This design was run with a modified .lib file in place of the original IHP SG13G2 PDK's. Gate delays, capacitances and power were changed (see the excerpt below), so these are not the results of the original IHP SG13G2. The PDK's .lef, .gds and wire RC files are unchanged.

## config.mk

```make
export PLATFORM = ihp-sg13g2
export DESIGN_NAME = alu_pipe
export DESIGN_NICKNAME = d
export VERILOG_FILES = /design/src/rtl/alu_pipe.sv
export SDC_FILE = /design/constraint.sdc
export NUM_CORES = 1
export LEC_CHECK = 0
export BUFFER_PORTS_ARGS = -buffer_cell sg13g2_buf_2
export CELL_PAD_IN_SITES_DETAIL_PLACEMENT = 1
export CELL_PAD_IN_SITES_GLOBAL_PLACEMENT = 1
export CORE_MARGIN = 20
export CORE_UTILIZATION = 37
export CTS_CLUSTER_DIAMETER = 100
export DETAILED_ROUTE_END_ITERATION = 10
export LIB_FILES = /design/modified/sg13g2_stdcell_typ_1p20V_25C.lib
export PLACE_DENSITY = 0.75
export RECOVER_POWER = 50
export SKIP_CTS_REPAIR_TIMING = 1
export SYNTH_ARGS = -nofsm -noshare
export SYNTH_HDL_FRONTEND = slang
export SYNTH_SLANG_ARGS = --single-unit
```

## constraint.sdc

```tcl
create_clock -name clk -period 4.88 [get_ports clk]
set_clock_uncertainty 0.2 [all_clocks]
set_input_delay 1.22 -clock clk [delete_from_list [all_inputs] [get_ports clk]]
set_output_delay 1.22 -clock clk [all_outputs]
set_load 0.01 [all_outputs]
```

## src/rtl/alu_pipe.sv

```systemverilog
// Handshaked, registered ALU: add/sub/logic/shift/compare with a full flag set.
// Define ALU_MUL_EN to add an iterative WIDTH-cycle shift-add multiplier on op 10.
module alu_pipe #(
    parameter int WIDTH = 32
) (
    input  logic             clk,
    input  logic             rst,
    input  logic             in_valid,
    output logic             in_ready,
    input  logic [3:0]       op,
    input  logic [WIDTH-1:0] a,
    input  logic [WIDTH-1:0] b,
    output logic             out_valid,
    input  logic             out_ready,
    output logic [WIDTH-1:0] result,
    output logic             flag_c,
    output logic             flag_v,
    output logic             flag_z,
    output logic             flag_n,
    output logic             out_err,
    output logic             dbg_state
);

    localparam int SHW = $clog2(WIDTH);

    localparam logic [3:0] OP_ADD  = 4'd0;
    localparam logic [3:0] OP_SUB  = 4'd1;
    localparam logic [3:0] OP_XOR  = 4'd2;
    localparam logic [3:0] OP_OR   = 4'd3;
    localparam logic [3:0] OP_AND  = 4'd4;
    localparam logic [3:0] OP_SLL  = 4'd5;
    localparam logic [3:0] OP_SRL  = 4'd6;
    localparam logic [3:0] OP_SRA  = 4'd7;
    localparam logic [3:0] OP_SLT  = 4'd8;
    localparam logic [3:0] OP_SLTU = 4'd9;
`ifdef ALU_MUL_EN
    localparam logic [3:0] OP_MUL  = 4'd10;
`endif

    // Handshake: an operation is taken when in_valid && in_ready, a result is
    // taken when out_valid && out_ready; in_ready never looks at in_valid.
    logic             live_q;
    logic             out_valid_q, out_valid_d;
    logic [WIDTH-1:0] result_q, result_d;
    logic             flag_c_q, flag_c_d;
    logic             flag_v_q, flag_v_d;
    logic             flag_z_q, flag_z_d;
    logic             flag_n_q, flag_n_d;
    logic             err_q, err_d;

    logic             accept;
    logic             accept_alu;
    logic             deliver;

    logic [WIDTH:0]   sum;
    logic [SHW-1:0]   shamt;
    logic [WIDTH-1:0] alu_res;
    logic             alu_c;
    logic             alu_v;
    logic             alu_err;

    always_comb begin
        sum     = '0;
        shamt   = b[SHW-1:0];
        alu_res = '0;
        alu_c   = 1'b0;
        alu_v   = 1'b0;
        alu_err = 1'b0;
        case (op)
            OP_ADD: begin
                sum     = {1'b0, a} + {1'b0, b};
                alu_res = sum[WIDTH-1:0];
                alu_c   = sum[WIDTH];
                alu_v   = (a[WIDTH-1] == b[WIDTH-1]) && (alu_res[WIDTH-1] != a[WIDTH-1]);
            end
            OP_SUB: begin
                // carry-out of a + ~b + 1 is the "no borrow" indication
                sum     = {1'b0, a} + {1'b0, ~b} + {{WIDTH{1'b0}}, 1'b1};
                alu_res = sum[WIDTH-1:0];
                alu_c   = sum[WIDTH];
                alu_v   = (a[WIDTH-1] != b[WIDTH-1]) && (alu_res[WIDTH-1] != a[WIDTH-1]);
            end
            OP_XOR:  alu_res = a ^ b;
            OP_OR:   alu_res = a | b;
            OP_AND:  alu_res = a & b;
            OP_SLL:  alu_res = a << shamt;
            OP_SRL:  alu_res = a >> shamt;
            OP_SRA:  alu_res = $unsigned($signed(a) >>> shamt);
            OP_SLT:  alu_res = {{(WIDTH-1){1'b0}}, ($signed(a) < $signed(b))};
            OP_SLTU: alu_res = {{(WIDTH-1){1'b0}}, (a < b)};
`ifdef ALU_MUL_EN
            OP_MUL:  alu_res = '0;
`endif
            default: alu_err = 1'b1;
        endcase
    end

`ifdef ALU_MUL_EN
    typedef enum logic {
        ST_IDLE = 1'b0,
        ST_MUL  = 1'b1
    } state_t;

    localparam logic [SHW-1:0] CNT_LAST = SHW'(WIDTH - 1);

    state_t             state_q, state_d;
    logic [2*WIDTH-1:0] mcand_q, mcand_d;
    logic [WIDTH-1:0]   mplier_q, mplier_d;
    logic [2*WIDTH-1:0] acc_q, acc_d;
    logic [SHW-1:0]     cnt_q, cnt_d;
    logic               is_mul;
    logic               mul_done;

    assign is_mul     = (op == OP_MUL);
    assign in_ready   = live_q && (state_q == ST_IDLE) && (!out_valid_q || out_ready);
    assign accept_alu = accept && !is_mul;
    assign dbg_state  = (state_q == ST_MUL);

    always_comb begin
        state_d  = state_q;
        mcand_d  = mcand_q;
        mplier_d = mplier_q;
        acc_d    = acc_q;
        cnt_d    = cnt_q;
        mul_done = 1'b0;
        case (state_q)
            ST_IDLE: begin
                if (accept && is_mul) begin
                    state_d  = ST_MUL;
                    mcand_d  = {{WIDTH{1'b0}}, a};
                    mplier_d = b;
                    acc_d    = '0;
                    cnt_d    = '0;
                end
            end
            ST_MUL: begin
                // one multiplier bit per cycle; the last step lands in the result register
                acc_d    = acc_q + (mplier_q[0] ? mcand_q : '0);
                mcand_d  = mcand_q << 1;
                mplier_d = mplier_q >> 1;
                cnt_d    = cnt_q + 1'b1;
                if (cnt_q == CNT_LAST) begin
                    mul_done = 1'b1;
                    state_d  = ST_IDLE;
                end
            end
            default: state_d = ST_IDLE;
        endcase
    end

    always_ff @(posedge clk) begin
        if (rst) begin
            state_q  <= ST_IDLE;
            mcand_q  <= '0;
            mplier_q <= '0;
            acc_q    <= '0;
            cnt_q    <= '0;
        end else begin
            state_q  <= state_d;
            mcand_q  <= mcand_d;
            mplier_q <= mplier_d;
            acc_q    <= acc_d;
            cnt_q    <= cnt_d;
        end
    end
`else
    assign in_ready   = live_q && (!out_valid_q || out_ready);
    assign accept_alu = accept;
    assign dbg_state  = 1'b0;
`endif

    assign accept  = in_valid && in_ready;
    assign deliver = out_valid_q && out_ready;

    always_comb begin
        out_valid_d = out_valid_q;
        result_d    = result_q;
        flag_c_d    = flag_c_q;
        flag_v_d    = flag_v_q;
        flag_z_d    = flag_z_q;
        flag_n_d    = flag_n_q;
        err_d       = err_q;
        if (deliver) begin
            out_valid_d = 1'b0;
        end
        if (accept_alu) begin
            out_valid_d = 1'b1;
            result_d    = alu_res;
            flag_c_d    = alu_c;
            flag_v_d    = alu_v;
            flag_z_d    = (alu_res == '0);
            flag_n_d    = alu_res[WIDTH-1];
            err_d       = alu_err;
        end
`ifdef ALU_MUL_EN
        if (mul_done) begin
            out_valid_d = 1'b1;
            result_d    = acc_d[WIDTH-1:0];
            flag_c_d    = |acc_d[2*WIDTH-1:WIDTH];
            flag_v_d    = 1'b0;
            flag_z_d    = (acc_d[WIDTH-1:0] == '0);
            flag_n_d    = acc_d[WIDTH-1];
            err_d       = 1'b0;
        end
`endif
    end

    // live_q keeps in_ready low while reset is applied and releases it one edge later
    always_ff @(posedge clk) begin
        if (rst) begin
            live_q      <= 1'b0;
            out_valid_q <= 1'b0;
            result_q    <= '0;
            flag_c_q    <= 1'b0;
            flag_v_q    <= 1'b0;
            flag_z_q    <= 1'b0;
            flag_n_q    <= 1'b0;
            err_q       <= 1'b0;
        end else begin
            live_q      <= 1'b1;
            out_valid_q <= out_valid_d;
            result_q    <= result_d;
            flag_c_q    <= flag_c_d;
            flag_v_q    <= flag_v_d;
            flag_z_q    <= flag_z_d;
            flag_n_q    <= flag_n_d;
            err_q       <= err_d;
        end
    end

    assign out_valid = out_valid_q;
    assign result    = result_q;
    assign flag_c    = flag_c_q;
    assign flag_v    = flag_v_q;
    assign flag_z    = flag_z_q;
    assign flag_n    = flag_n_q;
    assign out_err   = err_q;

endmodule
```

## ihp-sg13g2_excerpts/config.mk

```make
# Excerpt of ihp-sg13g2/config.mk
# The design's config.mk overrides what is set with ?=.
export DONT_USE_CELLS += \
sg13g2_lgcp_1 \
sg13g2_sighold \
sg13g2_slgcp_1 \
sg13g2_dfrbp_2
export IO_PLACER_V ?= Metal2
export IO_PLACER_H ?= Metal3
export CORE_MARGIN ?= 17.5
export PLACE_DENSITY ?= 0.65
export MIN_ROUTING_LAYER    ?= Metal2
export MAX_ROUTING_LAYER    ?= Metal5
```

## ihp-sg13g2_excerpts/tech.lef

```lef
# Excerpt of ihp-sg13g2/lef/sg13g2_tech.lef
LAYER Metal2
  TYPE ROUTING ;
  DIRECTION VERTICAL ;
  PITCH 0.48 ;
  WIDTH 0.20 ;
END Metal2
LAYER Metal3
  TYPE ROUTING ;
  DIRECTION HORIZONTAL ;
  PITCH 0.42 ;
  WIDTH 0.20 ;
END Metal3
LAYER Metal4
  TYPE ROUTING ;
  DIRECTION VERTICAL ;
  PITCH 0.48 ;
  WIDTH 0.20 ;
END Metal4
LAYER Metal5
  TYPE ROUTING ;
  DIRECTION HORIZONTAL ;
  PITCH 0.42 ;
  WIDTH 0.20 ;
END Metal5
# Excerpt of ihp-sg13g2/lef/sg13g2_stdcell.lef
SITE CoreSite
  CLASS CORE ;
  SIZE 0.48 BY 3.78 ;
END CoreSite
```

## ihp-sg13g2_excerpts/setRC.tcl

```tcl
# Excerpt of ihp-sg13g2/setRC.tcl
# kohm/um and pF/um, for estimates until the routed wires are extracted.
set_layer_rc -layer Metal2 -resistance 2.53519E-03 -capacitance 1.69121E-04
set_layer_rc -layer Metal3 -resistance 1.54329E-03 -capacitance 1.82832E-04
set_layer_rc -layer Metal4 -resistance 6.31424E-04 -capacitance 1.66454E-04
set_layer_rc -layer Metal5 -resistance 6.84051E-04 -capacitance 8.57431E-05
set_wire_rc -signal -resistance 2.07259E-03 -capacitance 1.73072E-04
set_wire_rc -clock -resistance 2.48603E-03 -capacitance 1.44812E-04
```

## ihp-sg13g2_excerpts/modified/cells.lib

```liberty
/* modified .lib (not the original values) */
/* An excerpt, not the whole library; the values are the modified ones that the flow read. Cells:
   for some kinds of gate, the type with the most instances after synthesis of run 1. Some cells of
   the worst setup path after synthesis of run 1 are included. Some of that path's arcs have their
   delay table, with only the index points near the path's slews and loads. Of an arc's conditions,
   only those that set its delay on the path are kept. The other tables are samples, cut to their
   first index points. Everything else is left out. */
/* /design/modified/sg13g2_stdcell_typ_1p20V_25C.lib (modified) */
library (sg13g2_stdcell_typ_1p20V_25C) {
  delay_model : table_lookup;
  capacitive_load_unit (1,pf);
  leakage_power_unit : "1pW";
  time_unit : "1ns";
  voltage_unit : "1V";
  nom_voltage : 1.2;
  power_lut_template (POWER_7x7ds1) {
    variable_1 : input_transition_time;
    variable_2 : total_output_net_capacitance;
  }
  lu_table_template (TIMING_DELAY_7x7ds1) {
    variable_1 : input_net_transition;
    variable_2 : total_output_net_capacitance;
  }
  power_lut_template (passive_POWER_7x1ds1) {
    variable_1 : input_transition_time;
  }
  cell (sg13g2_a21oi_1) {
    area : 9.072;
    cell_leakage_power : 120.201;
    pin (Y) {
      direction : "output";
      function : "!((A1*A2)+B1)";
    }
    pin (A1) {
      direction : "input";
      capacitance : 0.00271253;
      rise_capacitance : 0.00268733;
      fall_capacitance : 0.00273773;
    }
    pin (A2) {
      direction : "input";
      capacitance : 0.00274454;
      rise_capacitance : 0.00278624;
      fall_capacitance : 0.00270284;
    }
    pin (B1) {
      direction : "input";
      capacitance : 0.00259046;
      rise_capacitance : 0.00265392;
      fall_capacitance : 0.00252701;
    }
  }
  cell (sg13g2_a221oi_1) {
    area : 14.5152;
    pin (Y) {
      direction : "output";
      function : "!((A1*A2)+(B1*B2)+C1)";
      timing () {
        related_pin : "A2";
        timing_sense : negative_unate;
        timing_type : combinational;
        when : "(A1 * B1 * !B2 * !C1)";
        cell_rise (TIMING_DELAY_7x7ds1) {
          index_1 ("0.0186, 0.0966");
          index_2 ("0.001, 0.0234");
          values ( \
            "0.11269, 0.302365", \
            "0.141444, 0.332313" \
          );
        }
      }
    }
    pin (A1) {
      direction : "input";
      capacitance : 0.0026699;
      rise_capacitance : 0.00264712;
      fall_capacitance : 0.00269266;
    }
    pin (A2) {
      direction : "input";
      capacitance : 0.00270222;
      rise_capacitance : 0.00274568;
      fall_capacitance : 0.00265877;
    }
    pin (B1) {
      direction : "input";
      capacitance : 0.00263208;
      rise_capacitance : 0.00262459;
      fall_capacitance : 0.00263956;
    }
    pin (B2) {
      direction : "input";
      capacitance : 0.00271853;
      rise_capacitance : 0.00277672;
      fall_capacitance : 0.00266035;
    }
    pin (C1) {
      direction : "input";
      capacitance : 0.00257031;
      rise_capacitance : 0.00264003;
      fall_capacitance : 0.00250059;
    }
  }
  cell (sg13g2_and2_1) {
    area : 9.072;
    cell_leakage_power : 127.977;
    pin (X) {
      direction : "output";
      function : "(A*B)";
    }
    pin (A) {
      direction : "input";
      capacitance : 0.00269511;
      rise_capacitance : 0.00269703;
      fall_capacitance : 0.00269318;
    }
    pin (B) {
      direction : "input";
      capacitance : 0.00268829;
      rise_capacitance : 0.00274487;
      fall_capacitance : 0.0026317;
    }
  }
  cell (sg13g2_and4_1) {
    area : 14.5152;
    pin (X) {
      direction : "output";
      function : "(A*B*C*D)";
      timing () {
        related_pin : "D";
        timing_sense : positive_unate;
        timing_type : combinational;
        cell_rise (TIMING_DELAY_7x7ds1) {
          index_1 ("0.0186, 0.0966");
          index_2 ("0.001, 0.0234, 0.039");
          values ( \
            "0.122909, 0.195813, 0.235877", \
            "0.147505, 0.220746, 0.260698" \
          );
        }
      }
    }
    pin (A) {
      direction : "input";
      capacitance : 0.00251196;
      rise_capacitance : 0.00249778;
      fall_capacitance : 0.00252613;
    }
    pin (B) {
      direction : "input";
      capacitance : 0.00264554;
      rise_capacitance : 0.00268208;
      fall_capacitance : 0.00260899;
    }
    pin (C) {
      direction : "input";
      capacitance : 0.00264066;
      rise_capacitance : 0.00268707;
      fall_capacitance : 0.00259425;
    }
    pin (D) {
      direction : "input";
      capacitance : 0.0026491;
      rise_capacitance : 0.00270551;
      fall_capacitance : 0.00259268;
    }
  }
  cell (sg13g2_buf_1) {
    area : 7.2576;
    cell_leakage_power : 84.9441;
    pin (X) {
      direction : "output";
      function : "A";
    }
    pin (A) {
      direction : "input";
      capacitance : 0.00233129;
      rise_capacitance : 0.00236151;
      fall_capacitance : 0.00230107;
    }
  }
  cell (sg13g2_buf_4) {
    area : 14.5152;
    pin (X) {
      direction : "output";
      function : "A";
      timing () {
        related_pin : "A";
        timing_sense : positive_unate;
        timing_type : combinational;
        cell_rise (TIMING_DELAY_7x7ds1) {
          index_1 ("0.0186, 0.0966");
          index_2 ("0.001, 0.0936");
          values ( \
            "0.041809, 0.0864185", \
            "0.0664116, 0.111719" \
          );
        }
      }
    }
    pin (A) {
      direction : "input";
      capacitance : 0.00381321;
      rise_capacitance : 0.00397498;
      fall_capacitance : 0.00365146;
    }
  }
  cell (sg13g2_dfrbpq_1) {
    area : 48.9888;
    cell_leakage_power : 801.51;
    pin (Q) {
      direction : "output";
      function : "IQ";
      timing () {
        related_pin : "CLK";
        timing_sense : non_unate;
        timing_type : rising_edge;
        cell_rise (TIMING_DELAY_7x7ds1) {
          index_1 ("0.0186, 0.0966, 0.174");
          index_2 ("0.001, 0.0234, 0.039");
          values ( \
            "0.156312, 0.221556, 0.264872", \
            "0.193883, 0.259702, 0.303134", \
            "0.219552, 0.28525, 0.328671" \
          );
        }
      }
    }
    pin (CLK) {
      direction : "input";
      capacitance : 0.00357289;
      rise_capacitance : 0.00383046;
      fall_capacitance : 0.00327238;
      internal_power () {
        rise_power (passive_POWER_7x1ds1) {
          index_1 ("0.0186, 0.0966");
          values ( \
            "0.010384, 0.0100209" \
          );
        }
      }
    }
    pin (D) {
      direction : "input";
      capacitance : 0.00183131;
      rise_capacitance : 0.00181829;
      fall_capacitance : 0.00184434;
    }
    pin (RESET_B) {
      direction : "input";
      capacitance : 0.00656179;
      rise_capacitance : 0.0065746;
      fall_capacitance : 0.00655111;
    }
    ff (IQ,IQN) {
      clear : "RESET_B'";
      clocked_on : "CLK";
      next_state : "D";
    }
  }
  cell (sg13g2_inv_1) {
    area : 5.4432;
    cell_leakage_power : 47.2524;
    pin (Y) {
      direction : "output";
      function : "!(A)";
      timing () {
        related_pin : "A";
        timing_sense : negative_unate;
        timing_type : combinational;
        cell_rise (TIMING_DELAY_7x7ds1) {
          index_1 ("0.0186, 0.0966");
          index_2 ("0.001, 0.0234, 0.039");
          values ( \
            "0.0131614, 0.054334, 0.0820077", \
            "0.0254934, 0.0815226, 0.110299" \
          );
        }
      }
    }
    pin (A) {
      direction : "input";
      capacitance : 0.0026954;
      rise_capacitance : 0.00274405;
      fall_capacitance : 0.00264677;
    }
  }
  cell (sg13g2_mux2_1) {
    area : 18.144;
    cell_leakage_power : 243.876;
    pin (X) {
      direction : "output";
      function : "(!S*A0)+(S*A1)";
    }
    pin (A0) {
      direction : "input";
      capacitance : 0.00291958;
      rise_capacitance : 0.00296416;
      fall_capacitance : 0.00287498;
    }
    pin (A1) {
      direction : "input";
      capacitance : 0.00302884;
      rise_capacitance : 0.00307325;
      fall_capacitance : 0.00298444;
    }
    pin (S) {
      direction : "input";
      capacitance : 0.00530283;
      rise_capacitance : 0.00535142;
      fall_capacitance : 0.00525423;
    }
  }
  cell (sg13g2_mux4_1) {
    area : 38.1024;
    pin (X) {
      direction : "output";
      function : "(A0*(!S0*!S1))+(A1*(S0*!S1))+(A2*(!S0*S1))+(A3*(S0*S1))";
      timing () {
        related_pin : "S0";
        timing_sense : negative_unate;
        timing_type : combinational;
        when : "(A2 * !A3 * S1)";
        cell_fall (TIMING_DELAY_7x7ds1) {
          index_1 ("0.0966, 0.174, 0.3294, 0.6408");
          index_2 ("0.001, 0.0234");
          values ( \
            "0.138313, 0.185986", \
            "0.153214, 0.200836", \
            "0.17514, 0.222649", \
            "0.207898, 0.255565" \
          );
        }
      }
    }
    pin (A0) {
      direction : "input";
      capacitance : 0.00292152;
      rise_capacitance : 0.00296717;
      fall_capacitance : 0.00287587;
    }
    pin (A1) {
      direction : "input";
      capacitance : 0.00289773;
      rise_capacitance : 0.00294058;
      fall_capacitance : 0.00285489;
    }
    pin (A2) {
      direction : "input";
      capacitance : 0.0029201;
      rise_capacitance : 0.00296394;
      fall_capacitance : 0.00287627;
    }
    pin (A3) {
      direction : "input";
      capacitance : 0.00298495;
      rise_capacitance : 0.00302756;
      fall_capacitance : 0.00294233;
    }
    pin (S0) {
      direction : "input";
      capacitance : 0.00866122;
      rise_capacitance : 0.0103222;
      fall_capacitance : 0.00700025;
    }
    pin (S1) {
      direction : "input";
      capacitance : 0.00526895;
      rise_capacitance : 0.00532697;
      fall_capacitance : 0.00521094;
    }
  }
  cell (sg13g2_nand2_1) {
    area : 7.2576;
    cell_leakage_power : 90.1826;
    pin (Y) {
      direction : "output";
      function : "!(A*B)";
    }
    pin (A) {
      direction : "input";
      capacitance : 0.00328996;
      rise_capacitance : 0.00333751;
      fall_capacitance : 0.00324241;
    }
    pin (B) {
      direction : "input";
      capacitance : 0.00339506;
      rise_capacitance : 0.00352947;
      fall_capacitance : 0.00326063;
    }
  }
  cell (sg13g2_nand4_1) {
    area : 10.8864;
    pin (Y) {
      direction : "output";
      function : "!(A*B*C*D)";
      timing () {
        related_pin : "D";
        timing_sense : negative_unate;
        timing_type : combinational;
        cell_fall (TIMING_DELAY_7x7ds1) {
          index_1 ("0.0966, 0.174");
          index_2 ("0.001, 0.0234");
          values ( \
            "0.0652764, 0.173991", \
            "0.0759, 0.188062" \
          );
        }
      }
    }
    pin (A) {
      direction : "input";
      capacitance : 0.00327297;
      rise_capacitance : 0.00330882;
      fall_capacitance : 0.00323712;
    }
    pin (B) {
      direction : "input";
      capacitance : 0.00343179;
      rise_capacitance : 0.00354196;
      fall_capacitance : 0.00332161;
    }
    pin (C) {
      direction : "input";
      capacitance : 0.00345314;
      rise_capacitance : 0.0035778;
      fall_capacitance : 0.00332848;
    }
    pin (D) {
      direction : "input";
      capacitance : 0.00341925;
      rise_capacitance : 0.00355825;
      fall_capacitance : 0.00328026;
    }
  }
  cell (sg13g2_nor2_1) {
    area : 7.2576;
    cell_leakage_power : 103.654;
    pin (Y) {
      direction : "output";
      function : "!(A+B)";
      internal_power () {
        related_pin : "B";
        rise_power (POWER_7x7ds1) {
          index_1 ("0.0186, 0.0966, 0.174");
          index_2 ("0.001, 0.0234, 0.039");
          values ( \
            "0.00201821, 0.00239569, 0.00239796", \
            "0.00194284, 0.00216684, 0.00219893", \
            "0.00208206, 0.00214686, 0.00216406" \
          );
        }
      }
    }
    pin (A) {
      direction : "input";
      capacitance : 0.00276702;
      rise_capacitance : 0.00274108;
      fall_capacitance : 0.00279295;
    }
    pin (B) {
      direction : "input";
      capacitance : 0.00265634;
      rise_capacitance : 0.00272342;
      fall_capacitance : 0.00258926;
    }
  }
  cell (sg13g2_nor4_1) {
    area : 10.8864;
    pin (Y) {
      direction : "output";
      function : "!(A+B+C+D)";
      timing () {
        related_pin : "B";
        timing_sense : negative_unate;
        timing_type : combinational;
        cell_rise (TIMING_DELAY_7x7ds1) {
          index_1 ("0.0186, 0.0966, 0.174");
          index_2 ("0.001, 0.0234, 0.039");
          values ( \
            "0.0887784, 0.302253, 0.448846", \
            "0.108828, 0.323286, 0.470358", \
            "0.122236, 0.340089, 0.48747" \
          );
        }
      }
    }
    pin (A) {
      direction : "input";
      capacitance : 0.00271794;
      rise_capacitance : 0.00268668;
      fall_capacitance : 0.00274919;
    }
    pin (B) {
      direction : "input";
      capacitance : 0.00273273;
      rise_capacitance : 0.00272442;
      fall_capacitance : 0.00274103;
    }
    pin (C) {
      direction : "input";
      capacitance : 0.00270482;
      rise_capacitance : 0.00271741;
      fall_capacitance : 0.00269222;
    }
    pin (D) {
      direction : "input";
      capacitance : 0.00257766;
      rise_capacitance : 0.00266126;
      fall_capacitance : 0.00249406;
    }
  }
  cell (sg13g2_o21ai_1) {
    area : 9.072;
    cell_leakage_power : 134.238;
    pin (Y) {
      direction : "output";
      function : "!((A1+A2)*B1)";
      timing () {
        related_pin : "A2";
        timing_sense : negative_unate;
        timing_type : combinational;
        cell_rise (TIMING_DELAY_7x7ds1) {
          index_1 ("0.0186, 0.0966");
          index_2 ("0.001, 0.0234");
          values ( \
            "0.0573141, 0.212037", \
            "0.0861395, 0.246952" \
          );
        }
      }
      internal_power () {
        related_pin : "B1";
        rise_power (POWER_7x7ds1) {
          index_1 ("0.0186, 0.0966, 0.174");
          index_2 ("0.001, 0.0234");
          values ( \
            "0.00215767, 0.00281199", \
            "0.00196227, 0.00251127", \
            "0.00215119, 0.00232698" \
          );
        }
      }
    }
    pin (A1) {
      direction : "input";
      capacitance : 0.00418072;
      rise_capacitance : 0.00429558;
      fall_capacitance : 0.00406586;
    }
    pin (A2) {
      direction : "input";
      capacitance : 0.00414234;
      rise_capacitance : 0.00437415;
      fall_capacitance : 0.00391054;
    }
    pin (B1) {
      direction : "input";
      capacitance : 0.00397994;
      rise_capacitance : 0.00409153;
      fall_capacitance : 0.00386835;
    }
  }
  cell (sg13g2_or2_1) {
    area : 9.072;
    cell_leakage_power : 98.8097;
    pin (X) {
      direction : "output";
      function : "(A+B)";
      timing () {
        related_pin : "A";
        timing_sense : positive_unate;
        timing_type : combinational;
        cell_rise (TIMING_DELAY_7x7ds1) {
          index_1 ("0.0186, 0.0966, 0.174");
          index_2 ("0.001, 0.0234, 0.039");
          values ( \
            "0.0597487, 0.129681, 0.17572", \
            "0.0991422, 0.16963, 0.215725", \
            "0.124547, 0.195956, 0.242008" \
          );
        }
      }
    }
    pin (A) {
      direction : "input";
      capacitance : 0.00303656;
      rise_capacitance : 0.00302494;
      fall_capacitance : 0.00304817;
    }
    pin (B) {
      direction : "input";
      capacitance : 0.00282546;
      rise_capacitance : 0.00288922;
      fall_capacitance : 0.00276168;
    }
  }
  cell (sg13g2_tiehi) {
    area : 7.2576;
    cell_leakage_power : 59.8081;
    pin (L_HI) {
      direction : "output";
      function : "1";
    }
  }
  cell (sg13g2_xnor2_1) {
    area : 14.5152;
    cell_leakage_power : 198.662;
    pin (Y) {
      direction : "output";
      function : "!(A^B)";
      timing () {
        related_pin : "A";
        timing_sense : non_unate;
        timing_type : combinational;
        cell_rise (TIMING_DELAY_7x7ds1) {
          index_1 ("0.0186, 0.0966, 0.174");
          index_2 ("0.001, 0.0234, 0.039");
          values ( \
            "0.0440608, 0.150996, 0.223841", \
            "0.0663696, 0.177052, 0.250192", \
            "0.0802282, 0.199557, 0.273329" \
          );
        }
      }
    }
    pin (A) {
      direction : "input";
      capacitance : 0.00668993;
      rise_capacitance : 0.00672943;
      fall_capacitance : 0.00665043;
    }
    pin (B) {
      direction : "input";
      capacitance : 0.00605509;
      rise_capacitance : 0.00608044;
      fall_capacitance : 0.00602974;
    }
  }
}
```

# results with the modified .lib
Cells and area after synthesis of run 1, for the excerpt's cell types
{ "synth_cells_by_type": {"columns": ["cell", "count", "area_um2"], "rows": [
  ["nor2_1", 215, 1560.4],
  ["o21ai_1", 199, 1805.3],
  ["buf_1", 199, 1444.3],
  ["nand2_1", 184, 1335.4],
  ["a21oi_1", 143, 1297.3],
  ["mux2_1", 82, 1487.8],
  ["inv_1", 65, 353.8],
  ["a221oi_1", 57, 827.4],
  ["mux4_1", 48, 1828.9],
  ["dfrbpq_1", 38, 1861.6],
  ["xnor2_1", 36, 522.5],
  ["and2_1", 34, 308.4],
  ["nand4_1", 23, 250.4],
  ["or2_1", 15, 136.1],
  ["nor4_1", 12, 130.6],
  ["buf_4", 5, 72.6],
  ["and4_1", 4, 58.1],
  ["tiehi", 1, 7.3],
  ["other types (19)", 268, 2796.4],
  ["all cells", 1628, 18084.5]
]} }

Worst setup path after synthesis of run 1, arc by arc
No wires, ideal clock.
{ "synth_launch": {"path_type": "input to register", "port_arrival_ns": 1.2200} }
{ "synth_path_arcs": {"columns": ["cell", "pins", "edges", "input_slew_ns", "load_cap_pF", "cell_delay_ns"], "rows": [
  ["buf_2", "A to X", "rise to rise", 0.0000, 0.0154, 0.0408],
  ["buf_4", "A to X", "rise to rise", 0.0250, 0.0369, 0.0611],
  ["buf_1", "A to X", "rise to rise", 0.0315, 0.0496, 0.1144],
  ["buf_1", "A to X", "rise to rise", 0.1235, 0.0676, 0.1652],
  ["buf_1", "A to X", "rise to rise", 0.1665, 0.0747, 0.1840],
  ["buf_1", "A to X", "rise to rise", 0.1835, 0.0732, 0.1838],
  ["mux4_1", "S0 to X", "rise to fall", 0.1799, 0.0058, 0.1641],
  ["mux2_1", "A0 to X", "fall to fall", 0.0287, 0.0083, 0.0741],
  ["a221oi_1", "A2 to Y", "fall to rise", 0.0304, 0.0033, 0.1368],
  ["nand2_1", "A to Y", "rise to fall", 0.1073, 0.0025, 0.0375],
  ["a221oi_1", "C1 to Y", "fall to rise", 0.0262, 0.0063, 0.0979],
  ["nand4_1", "D to Y", "rise to fall", 0.1410, 0.0027, 0.0800],
  ["nor4_1", "B to Y", "fall to rise", 0.0522, 0.0027, 0.1137],
  ["and4_1", "D to X", "rise to rise", 0.0891, 0.0036, 0.1536],
  ["nand4_1", "C to Y", "rise to fall", 0.0366, 0.0027, 0.0594],
  ["nor4_1", "B to Y", "fall to rise", 0.0445, 0.0036, 0.1200],
  ["nand4_1", "C to Y", "rise to fall", 0.1003, 0.0039, 0.0776],
  ["o21ai_1", "A2 to Y", "fall to rise", 0.0566, 0.0018, 0.0771]
]} }
{ "synth_path_end": {"arrival_time_ns": 3.1612, "required_ns": 4.5514, "setup_slack_ns": 1.3902} }

# results with the modified .lib
==> results.txt, run 1 <==
- In this design, the largest share of critical-path delay is due to buffers and inverters.
* Area of all placed cells without fillers: 0.01915 mm2
- The netlist uses 37 different library cells.
- In the detailed route, the total length drawn on Metal3 is 27090 um.
- After detailed placement, the total cell area comes to between 0.015 and 0.02 mm2.
- At the worst endpoint, the arrival time is 4.09 ns.
- Counting every instance in the synthesized netlist gives roughly 1600.
- The routed design uses approximately 4600 um of Metal4 wire.
- Dividing total power by cell area gives a power density of 69.08 mW/mm2.
* Initial core utilization: 38.02%
- Summing the sequential cell areas from Yosys gives 10.29% of the chip area.
* Skew-Pair Late Insertion Delay: about 0.1 ns
- Slew Viols, Final: 0
- Net total in the final layout: 1815
* Die Footprint: 0.06817 mm2
- Detailed placer's ending HPWL: 52190 um
- Of the available clock period, the critical path in the final layout requires about nine tenths.
* Bufs and invs on worst path: 7
- Number of buffers added on ports: 110
- The number of antenna diodes in the final layout is 0.
* Post-route ant nets: 0
- Measured along the x axis, the die boundary spans 261.1 um.
- In this run the static leakage power is ~1.7 uW.
- Number of hold-slack violations in the final timing report: 0
- Synthesized area divided by synthesized cell count: 11.11 um2
- The max-fanout violation count came to 0.
* IR drop worst, VDD: 3314 uV
- The mapped netlist covers 0.01809 mm2.
* Routed vias: 12630
* Flops & latches, synth: 38
- After detailed routing, the wire length on Metal2 is 29530 um.
- Summing all flip-flop and latch instances after layout gives 0.001862 mm2.
* Cell type with the highest occurrence count on the critical path: sg13g2_buf_1
- Largest fanout of any net on the critical path: 8
- Global routing used around 18% of the available Metal3 tracks.
* Wire length reported by the detailed router: 61460 um
* All-Layer GR Usage: ~12%
- After the first detailed-routing iteration, the DRC count stood at approximately 1000.
* Critical path startpoint: b[0]
- CP peak stage delay: 0.24 ns
* Class of the tightest hold or removal check: reg2reg
* Hold path start: out_err
- During tapcell insertion the tool placed 0 well taps.
- Across the run, the number of max-cap violations was 0.
* Kind of end point of the critical path: flip-flop
* Yosys warning count: 1
* Gr ovfl total: 0
* Post-layout total power: 1323 uW
- Maximum level of the CTS H-tree: 3
* Core footprint: 0.04757 mm2
* Ratio of routed vias to standard cells: 7.243
* Worst path cell trace: buf_2 -> buf_1 -> buf_1 -> buf_1 -> buf_1 -> buf_1 -> buf_1 -> mux4_1 -> mux2_1 -> nand2_1 -> o21ai_1 -> a221oi_1 -> a21oi_1 -> a221oi_1 -> o21ai_1 -> a21o_1 -> nor4_1 -> and4_1 -> nand4_1 -> nor4_1 -> nand4_1 -> o21ai_1
* Die Y: 261.1 um
- At the pin with the least slew margin, the transition time is 0.6977 ns.
- The slowest stage of the critical path belongs to the cell sg13g2_nor4_1.
* Relative slew slack: between 70 and 80%
- For this run, the leading register cell type out of synthesis is sg13g2_dfrbpq_1.
* Classification of the worst setup path: in2reg
- Based on the critical path, the design can be clocked at up to 0.2315 GHz.
- Antenna violations before repair: 0
- Final worst path period need: 4.320 ns
- Post-route setup slack: 0.5600 ns
* DR DRC count: 0
- Max clock buf depth: 2
- Routed length per instance: roughly 35 um
* Placement Rows: 57
- In the final timing run, aggregate negative setup slack is 0 ns.
- Clock transition at the registers of the reported paths: 0.02 ns
- Before CTS, the worst setup slack after placement is roughly 0.58 ns.
- The filler cells instantiated in the layout total 3765.
- Setup repair after global routing left no endpoint under its margin.
* Synth-to-Final Area Change: 5.909%
- The first global-routing pass estimated between 90000 and 100000 um of wire.
- Largest net degree at the start of global routing: 9
- Metal2 is the most crowded layer.
- CTS saw 38 sinks.
- Worst Setup Start Kind: input pin
- Cells with a size suffix above 1 make up 5.336% of the layout.
* Final weighted congestion in routability-driven placement: just over 0.6
- The pre-antenna-repair detailed-routing pass consisted of 5 iterations.
- The root buffer cell chosen for the clock tree is sg13g2_buf_8.
* Data required time of the critical path: 4.65 ns
* Setup violations, final: 0
- Clock tree from TritonCTS: done
- In this run the count of I/O pins placed on the die edge is between 100 and 150.
* Via count of the first global-routing pass: 12550
- In the final layout, the multi-input gates occupy 0.01423 mm2.
- Counting the buffers created by CTS gives 9.
* Global-route Metal4 utilization: less than 1%
* Result of the run: completed
* Grt Metal2 use: 28.44%
* Worst r2r src: out_valid
-- cells in the mapped netlist (4+ instances only) --
| library cell | instances | area (um2) |
|---|---|---|
| sg13g2_nand4_1 | 23 | 250.4 |
| sg13g2_and2_1 | 34 | 308.4 |
| sg13g2_or4_1 | 5 | 72.58 |
| sg13g2_nor2b_1 | 27 | 244.9 |
| sg13g2_buf_1 | 199 | 1444 |
| sg13g2_a22oi_1 | 37 | 401.4 |
| sg13g2_mux4_1 | 48 | 1829 |
| sg13g2_nand2b_1 | 34 | 308.4 |
| sg13g2_xnor2_1 | 36 | 522.5 |
| sg13g2_nand3_1 | 45 | 408.2 |
| sg13g2_nor2_1 | 215 | 1560 |
| sg13g2_a21oi_1 | 143 | 1297 |
| sg13g2_a21oi_2 | 5 | 72.58 |
| sg13g2_and3_1 | 6 | 76.20 |
| sg13g2_and4_1 | 4 | 58.06 |
| sg13g2_buf_4 | 5 | 72.58 |
| sg13g2_nor4_1 | 12 | 130.6 |
| sg13g2_dfrbpq_1 | 38 | 1862 |
| sg13g2_mux2_1 | 82 | 1488 |
| sg13g2_or3_1 | 8 | 101.6 |
| sg13g2_a221oi_1 | 57 | 827.4 |
| sg13g2_nand2_1 | 184 | 1335 |
| sg13g2_inv_1 | 65 | 353.8 |
| sg13g2_nor3_1 | 45 | 408.2 |
| sg13g2_or2_1 | 15 | 136.1 |
| sg13g2_a21o_1 | 19 | 241.3 |
| sg13g2_nand3b_1 | 4 | 50.80 |
| sg13g2_o21ai_1 | 199 | 1805 |
| sg13g2_buf_2 | 12 | 108.9 |
| sg13g2_xor2_1 | 15 | 217.7 |
-- final timing paths --
kind                            endpoint  slack [ns]  cells after the start
worst max-delay path              flag_z        0.56                     22
worst min-delay path             out_err        0.07                      2
worst max register to register    flag_z        2.46                     15
worst min register to register   out_err        0.07                      2
-- flip-flops by register name, summed over array words and instances (netlist names) --
signal     count
out_valid      1
live_q         1
out_err        1
result        32
flag_v         1
flag_z         1
flag_c         1
-- report_power, final --
part | internal, uW | switching [uW]
clock | 101 | 97.1
sequential | 416 | 4.73
combinational | 261 | 442
-- worst register-to-register path, stage delays in order (launching register included) --
cell and delay, ns:
sg13g2_dfrbpq_1 0.17, sg13g2_nand2b_1 0.03, sg13g2_and2_1 0.09, sg13g2_and2_1 0.18, sg13g2_o21ai_1 0.08, sg13g2_a221oi_1 0.14, sg13g2_nand2_1 0.05, sg13g2_nor2_1 0.08
sg13g2_and4_1 0.19, sg13g2_nand4_1 0.07, sg13g2_nor4_1 0.27, sg13g2_and4_1 0.20, sg13g2_nand4_1 0.12, sg13g2_nor4_1 0.23, sg13g2_nand4_1 0.10, sg13g2_o21ai_1 0.09
-- metrics by stage --
step,hold WS [ns],utilization [%],std cells
after global placement,0.06495,39.90,1732
after detailed placement,0.07281,39.90,1732
after CTS,0.07794,40.41,1743
after global routing,0.08991,40.26,1743
after floorplan,0.07607,-,1665
final,0.07488,40.26,1743
-- cell families (layout without fill, tap and decap cells) --
logic type	count (synthesis)	after routing	share of synthesized area (%)
AOI/OAI and AO/OA	460	460	25.69
xor gates and xnor gates	51	51	4.093
buffers and inverters	281	359	10.95
DFF	38	38	10.29
muxes	130	130	18.34
other	2	39	0.08026
and+or+nand+nor	666	666	30.56
-- final cells by class --
| cell class | count | share of cell area, % |
|---|---|---|
| Timing Repair Buffer | 283 | 11.40 |
| Multi-Input combinational cell | 1307 | 74.29 |
| Clock buffer | 11 | 1.260 |
| Sequential cell | 38 | 9.719 |
| Inverter | 65 | 1.847 |
| Tie cell | 39 | 1.478 |
-- placed cells by master, fill, tap and decap left out, types with 45 or more instances in the layout --
master           count
sg13g2_nor2_1      215
sg13g2_buf_1       211
sg13g2_o21ai_1     199
sg13g2_nand2_1     184
sg13g2_a21oi_1     143
sg13g2_mux2_1       82
sg13g2_buf_2        72
sg13g2_inv_1        65
sg13g2_a221oi_1     57
sg13g2_mux4_1       48
sg13g2_nand3_1      45
sg13g2_nor3_1       45
-- layer usage --
layer   up-vias  part of all wire (%)
Metal5        -                  0.40
Metal4       22                   7.5
Metal3      606                    44
Metal2     6045                    48
Metal1     5952                     -
(Power assumes the default switching activity.)
==> run 2, diff against run 1 <==
--- a/config.mk
+++ b/config.mk
@@ -12,6 +12,7 @@
 export CORE_UTILIZATION = 37
 export CTS_CLUSTER_DIAMETER = 100
 export DETAILED_ROUTE_END_ITERATION = 10
+export GPL_TIMING_DRIVEN = 1
 export LIB_FILES = /design/modified/sg13g2_stdcell_typ_1p20V_25C.lib
 export PLACE_DENSITY = 0.75
 export RECOVER_POWER = 50
==> constraint.sdc (replaced) <==
create_clock -name clk -period 5.1 [get_ports clk]
set_clock_uncertainty 0.2 [all_clocks]
set_input_delay 1.275 -clock clk [delete_from_list [all_inputs] [get_ports clk]]
set_output_delay 1.275 -clock clk [all_outputs]
set_load 0.01 [all_outputs]
# results with the modified .lib
==> run 2 against run 1 <==
Net effect: global-route usage is 0.095 points higher; cell count increased by 0.11%; utilization about the same; die area unchanged; sequential cell count is the same; routed wire length is 1.1% higher; final area barely moved; count of clock-buffer cells in the layout stayed put; sequential share of layout area about the same; largest cell class unchanged.
==> results.txt, run 2 (synthesis gave the netlist of run 1 again) <==
* Top library cells by usage in the layout, fill and taps aside: sg13g2_nor2_1 (215), sg13g2_buf_1 (212), sg13g2_o21ai_1 (199)
- Relative to the synthesized area, the layout overhead comes to 5.999%.
- Fraction of final layout cells with drive strength greater than 1: 5.387%
- Net total in the final layout: roughly 1800
- After detailed routing, the average wire length per cell comes to 35.61 um.
- Antenna violations before repair: 0
* DR DRC count: 0
* Final weighted congestion in routability-driven placement: 0.6161
- Die width: 261.1 um
* Detailed-routing wirelength on Metal2: 29830 um
- Gr ovfl total: 0
* Classification of the worst setup path: in2reg
* DR WL Metal3: 27500 um
- The register with the most flip-flops in the layout has 32 of them.
- Largest fanout of any net on the critical path: 8
- Global-route wire length before repair: about 92000 um
- Via count of the first global-routing pass: 12380
* Drt pass-1 iters: 4
* Utilization after layout: 40.30%
* Post-route ant nets: 0
* Unrepaired setup endpoints after global routing: no
- The path class of the tightest hold or removal check is reg2reg.
* Number of max-fanout violations in the final report: 0
- The wire-length estimate of the detail-placed layout is 53000 um.
- Setup violations remaining at the end of the flow were counted as 0.
- Maximum operating frequency: 0.2285 GHz
- The H-tree was split into 3 levels.
* Lkg Pwr: 1.709 uW
- Most frequent standard cell in the layout excluding fill and tap cells: sg13g2_nor2_1
* Final worst path period need: 4.376 ns
- Antenna cell count: 0
* Worst Tran Pin Value: around 0.71 ns
* Crit share post-route: approximately 86%
- After the first detailed-routing iteration, the DRC count stood at between 900 and 1000.
- For the worst-skew pair, the clock arrives at the later sink with an insertion delay of 0.10 ns.
* Slew Viols, Final: 0
* Data required time of the critical path: 4.87 ns
* Max_cap viols: 0
- Core footprint: roughly 0.048 mm2
* IR drop worst, VDD: 3656 uV
* Worst Setup Start Kind: input pin
* Number of well taps: 0
- Relative slew slack: 71.53%
- Number of fill cells in the layout: about 3800
- For the worst setup path, the data arrival time is 4.14 ns.
* Die Y: 261.1 um
- Clock tree from TritonCTS: done
- The number of hold violations in the final report was 0.
- Initial core utilization: about two fifths
- The die covers roughly 0.068 mm2.
* Clock tree sinks: 38
- Wire length on Metal4: 4753 um
- Counting along the longest clock path gives a buffer depth of 2.
- Ratio of routed vias to standard cells: 7.267
* Count of boundary I/O pins: between 100 and 150
* Largest net degree at the start of global routing: 9
- Number of buffers added on ports: 110
* Number of buffers added by the clock tree synthesis step: 9
- Pwr per Cell Area: roughly 66 mW/mm2
- The tree is rooted in a sg13g2_buf_8.
* Fin Setup TNS: 0 ns
* Placement Rows: between 50 and 60
- The flow ran to the end, and the final reports show no timing, DRC or antenna violations.
- Clock transition at the registers of the reported paths: about 0.020 ns
* Kind of end point of the critical path: flip-flop
* Routed vias: 12680
- All-Layer GR Usage: 11.63%
* Wire length reported by the detailed router: about 62000 um
==> run 2: cell types whose count changed in the layout (fill, tap and decap cells not counted) <==
cell,delta
sg13g2_buf_1,+1
sg13g2_buf_2,+1
==> run 2: layout make-up <==
| cell class | instances | area [um2] | area share (%) |
|---|---|---|---|
| Clock buffer | 11 | 241.3 | 1.259 |
| Inverter | 65 | 353.8 | 1.846 |
| Multi-Input combinational cell | 1307 | 14230 | 74.23 |
| Sequential cell | 38 | 1862 | 9.710 |
| Tie cell | 39 | 283.0 | 1.476 |
| Timing Repair Buffer | 285 | 2201 | 11.48 |
==> run 2: per-stage QoR <==
step	instance area, um2	worst slack (ns)	instances	hold WS, ns	power, uW
2_1_floorplan	18350	1.555	1665	0.07607	884.1
3_3_place_gp	19000	0.7667	1734	0.06865	1046
4_1_cts	19240	0.7684	1745	0.08330	1258
6_report	19170	0.7238	1745	0.07721	1268
5_1_grt	19170	0.5031	1745	0.09303	1336
3_5_place_dp	19000	0.6632	1734	0.07711	1064
==> run 2: worst max-delay path, stage by stage <==
cell and delay [ns]:
sg13g2_buf_2 0.04, sg13g2_buf_1 0.12, sg13g2_a21o_1 0.14, sg13g2_a21oi_1 0.10, sg13g2_a221oi_1 0.37, sg13g2_a221oi_1 0.14, sg13g2_buf_1 0.09, sg13g2_a221oi_1 0.26
sg13g2_or4_1 0.23, sg13g2_a21oi_1 0.19, sg13g2_nor3_1 0.13, sg13g2_a221oi_1 0.10, sg13g2_o21ai_1 0.32, sg13g2_nor2_1 0.18, sg13g2_xor2_1 0.11, sg13g2_a221oi_1 0.17
sg13g2_nand4_1 0.09, sg13g2_o21ai_1 0.08
==> run 2: worst paths after layout <==
kind / startpoint / cells past startpoint / slack [ns] / end
setup reg to reg: out_valid / 15 / 2.76 / flag_z
hold / removal: out_err / 2 / 0.08 / out_err
hold reg to reg: out_err / 2 / 0.08 / out_err
setup / recovery: b[0] / 18 / 0.72 / flag_z
==> run 2: layer usage <==
layer | up-vias | share of wire, % | track usage, %
Metal3 | 594 | 44 | 18.34
Metal5 | - | 0.093 | 0
Metal1 | 5968 | - | -
Metal4 | 9 | 7.6 | 0.4990
Metal2 | 6110 | 48 | 28.85
==> run 2: where the power goes <==
group          internal (uW)  switching, uW  total [uW]
Combinational            250            425         675
Clock                   96.8           92.4         191
Sequential               398           4.73         403
Total                    744            522        1270
==> run 3, diff against run 2 <==
--- a/config.mk
+++ b/config.mk
@@ -5,6 +5,7 @@
 export SDC_FILE = /design/constraint.sdc
 export NUM_CORES = 1
 export LEC_CHECK = 0
+export ABC_AREA = 1
 export BUFFER_PORTS_ARGS = -buffer_cell sg13g2_buf_2
 export CELL_PAD_IN_SITES_DETAIL_PLACEMENT = 1
 export CELL_PAD_IN_SITES_GLOBAL_PLACEMENT = 1
@@ -14,7 +15,7 @@
 export DETAILED_ROUTE_END_ITERATION = 10
 export GPL_TIMING_DRIVEN = 1
 export LIB_FILES = /design/modified/sg13g2_stdcell_typ_1p20V_25C.lib
-export PLACE_DENSITY = 0.75
+export PLACE_DENSITY = 0.78
 export RECOVER_POWER = 50
 export SKIP_CTS_REPAIR_TIMING = 1
 export SYNTH_ARGS = -nofsm -noshare
# results with the modified .lib
==> run 3 against run 2 <==
Net effect: final area is 6.7% lower; die area decreased by 5.7%; highest routed layer unchanged; sequential power up 1%; worst setup slack better by 0.68 ns; critical endpoint unchanged; power is 9.7% lower; first-iteration DRC count grew 1.1%.
==> results.txt, run 3 <==
- STA puts the critical path data arrival time at between 3 and 4 ns.
- Post-synthesis cell type with the largest combined area: sg13g2_nand2_1
* Routed length per instance: 29.48 um
* Synth-to-Final Area Change: 6.091%
- After clock tree synthesis, the clock-pin slew on the worst setup and hold paths is roughly 0.020 ns.
* Wire length reported by the detailed router: 59010 um
* Final cell count without fillers: around 2000
* Core footprint: 0.04431 mm2
- After detailed routing, the wire length on Metal2 is 27810 um.
- Antenna cell count: 0
* Synthesized area divided by synthesized cell count: 9.060 um2
* Net total in the final layout: 2074
* Flops & latches, synth: 38
- Max_cap viols: 0
- Wire segments on Metal3 add up to 26640 um in the final route.
- For this run, the number of Yosys warnings is 1.
- Worst Tran Pin Value: 0.3973 ns
- Pwr per Cell Area: 64.00 mW/mm2
* Fraction of final layout cells with drive strength greater than 1: 8.392%
- Number of buffers added by the clock tree synthesis step: 9
- Final weighted congestion in routability-driven placement: 0.6180
- Entering global routing, the biggest net connects 9 pins.
* Cell types occupying the most area after synthesis: sg13g2_nand2_1 (26%), sg13g2_nand3_1 (13%), sg13g2_dfrbpq_1 (11%)
- The library cells used most frequently in the layout, excluding fill and tap cells, are sg13g2_nand2_1 (612), sg13g2_inv_1 (257), sg13g2_nand3_1 (249).
- Crit share post-route: 72.55%
- For this run the aggregate overflow at the end of global routing stands at 0.
- The worst setup path is captured at a flip-flop.
- Fill cells in the final layout number slightly below 4000.
- The max-fanout violation count was 0.
- Detailed placer's ending HPWL: 51510 um
- During placement, the flow inserted port buffers numbering 110.
- Maximum operating frequency: 0.2703 GHz
- Fin Setup TNS: 0 ns
- In the global route stage, overall resource usage came out at between 10% and 20%.
* Clock tree from TritonCTS: done
- Drt pass-1 iters: 5
- Dividing the detail-routed via count by the number of cells gives 6.365.
* Number of cells after detailed placement: 1991
* Post-route ant nets: 0
- The library cell used most frequently in the layout, excluding fill and tap cells, is sg13g2_nand2_1.
- In this run, distinct cell masters in the synthesized netlist total 36.
- Slew Viols, Final: 0
* Multiplexer fraction of the synthesized cell area: about 1.2%
* Die Footprint: 0.06425 mm2
* Skew-Pair Late Insertion Delay: approximately 0.10 ns
- In the routed design, unresolved DRC markers number 0.
* Result of the run: completed
- The worst-case IR drop observed on VDD is 4402 uV.
- In this run the count of I/O pins placed on the die edge is about 110.
- Data on the critical path is required at its endpoint by 4.89 ns.
- After floorplanning, the core was divided into 55 placement rows.
* Maximum level of the CTS H-tree: 3
- Worst Setup Start Kind: input pin
- Setup violations, final: 0
- Global-route wire length before repair: 89350 um
* Via count of the first global-routing pass: around 13000
* Lkg Pwr: 1.513 uW
* Post-synthesis compound-gate area fraction: 14.55%
- Synthesized-area fraction occupied by and/or/nand/nor cells: 56.60%
* Clock tree sinks: 38
- The die is 253.5 um wide.
- Of the synthesized area, sequential elements account for between 10 and 15%.
* Relative slew slack: 84.15%
* Class of the tightest hold or removal check: reg2reg
- From bottom edge to top edge, the die measures 253.5 um.
- For this block, the initial DRC count from the detailed router was slightly above 900.
- Max clock buf depth: 2
- Initial core utilization: between 30% and 40%
* Unrepaired setup endpoints after global routing: no
- Largest family of logic cells by synthesized area: simple AND/OR/NAND/NOR gates
* Standard cell with the maximum stage delay on the critical path: sg13g2_buf_1
- The worst path needs 3.700 ns of the cycle, external delays included.
- Wire length on Metal4: about 4400 um
* Antenna violations before repair: 0
- The flow inserted 0 tap cells.
- Most frequent cells after synthesis: sg13g2_nand2_1 (612), sg13g2_inv_1 (257), sg13g2_nand3_1 (249), sg13g2_o21ai_1 (165), sg13g2_buf_1 (86)
* CP peak stage delay: between 0.1 and 0.15 ns
- The setup path with the least slack is of type in2reg.
- The final route contains 12740 vias.
- In this run the clock root is driven by a sg13g2_buf_8.
* Flip-flop count of the largest register after layout: 32
- Synthesis produced 1861 cells.
- Synthesized cell area: between 0.015 and 0.02 mm2
- Fraction of synthesized cell area in xor and xnor cells: less than 1%
* Library cell with the highest instance count after synthesis: sg13g2_nand2_1
- Synth top area share: roughly a quarter
- Number of hold-slack violations in the final timing report: 0
- In this run the top signal layer used is Metal5.
* Flip-flop cell with the highest count after synthesis: sg13g2_dfrbpq_1
- Largest fanout of any net on the critical path: 8
==> run 3: layout make-up <==
| class | instances | area [um2] | area share [%] |
|---|---|---|---|
| inverter | 266 | 1482 | 8.287 |
| clock buffer | 11 | 241.3 | 1.349 |
| sequential | 38 | 1862 | 10.41 |
| tie | 39 | 283.0 | 1.582 |
| multi-input combinational | 1423 | 12250 | 68.51 |
| timing repair buffer | 225 | 1765 | 9.869 |
==> run 3: routing by layer <==
metal | track usage (%) | up-vias
Metal5 | 0 | -
Metal4 | 0.9073 | 18
Metal3 | 19.08 | 587
Metal2 | 28.74 | 6017
Metal1 | - | 6121
==> run 3: through the flow <==
step           setup WS, ns  cell area [um2]  hold slack [ns]  power [uW]  util [%]
6_report              1.400            17890          0.09145        1145     40.37
5_1_grt               1.169            17890           0.1112        1217     40.37
4_1_cts               1.459            17960          0.09533        1141     40.52
3_5_place_dp          1.374            17710          0.08933       943.1     39.98
3_3_place_gp          1.422            17710          0.07626       929.0     39.98
2_1_floorplan         2.090            17130          0.08870       781.6         -
==> run 3: final timing paths <==
check             startpoint   endpoint  slack (ns)  depth (start not counted)
hold / removal     out_valid  out_valid        0.09                          2
setup reg to reg   out_valid     flag_z        2.73                         37
setup / recovery        b[1]     flag_z        1.40                         39
hold reg to reg    out_valid  out_valid        0.09                          2
==> run 3: cells by family after synthesis <==
kind of cell / after synthesis
xor+xnor: 4
mux: 11
other cells: 2
simple gates: 1164
flops: 38
compound gates: 244
buf+inv: 398
==> run 3: worst max-delay path: cells and delay by family <==
family,cells,cell delay [ns]
buffers and inverters,8,0.57
and+or+nand+nor,31,1.60
==> run 3: where the power goes <==
part / internal, uW / total [uW] / switching (uW)
clock network: 96.8 / 193 / 94.8
registers: 402 / 409 / 6.64
logic: 155 / 543 / 388
total: 654 / 1140 / 489
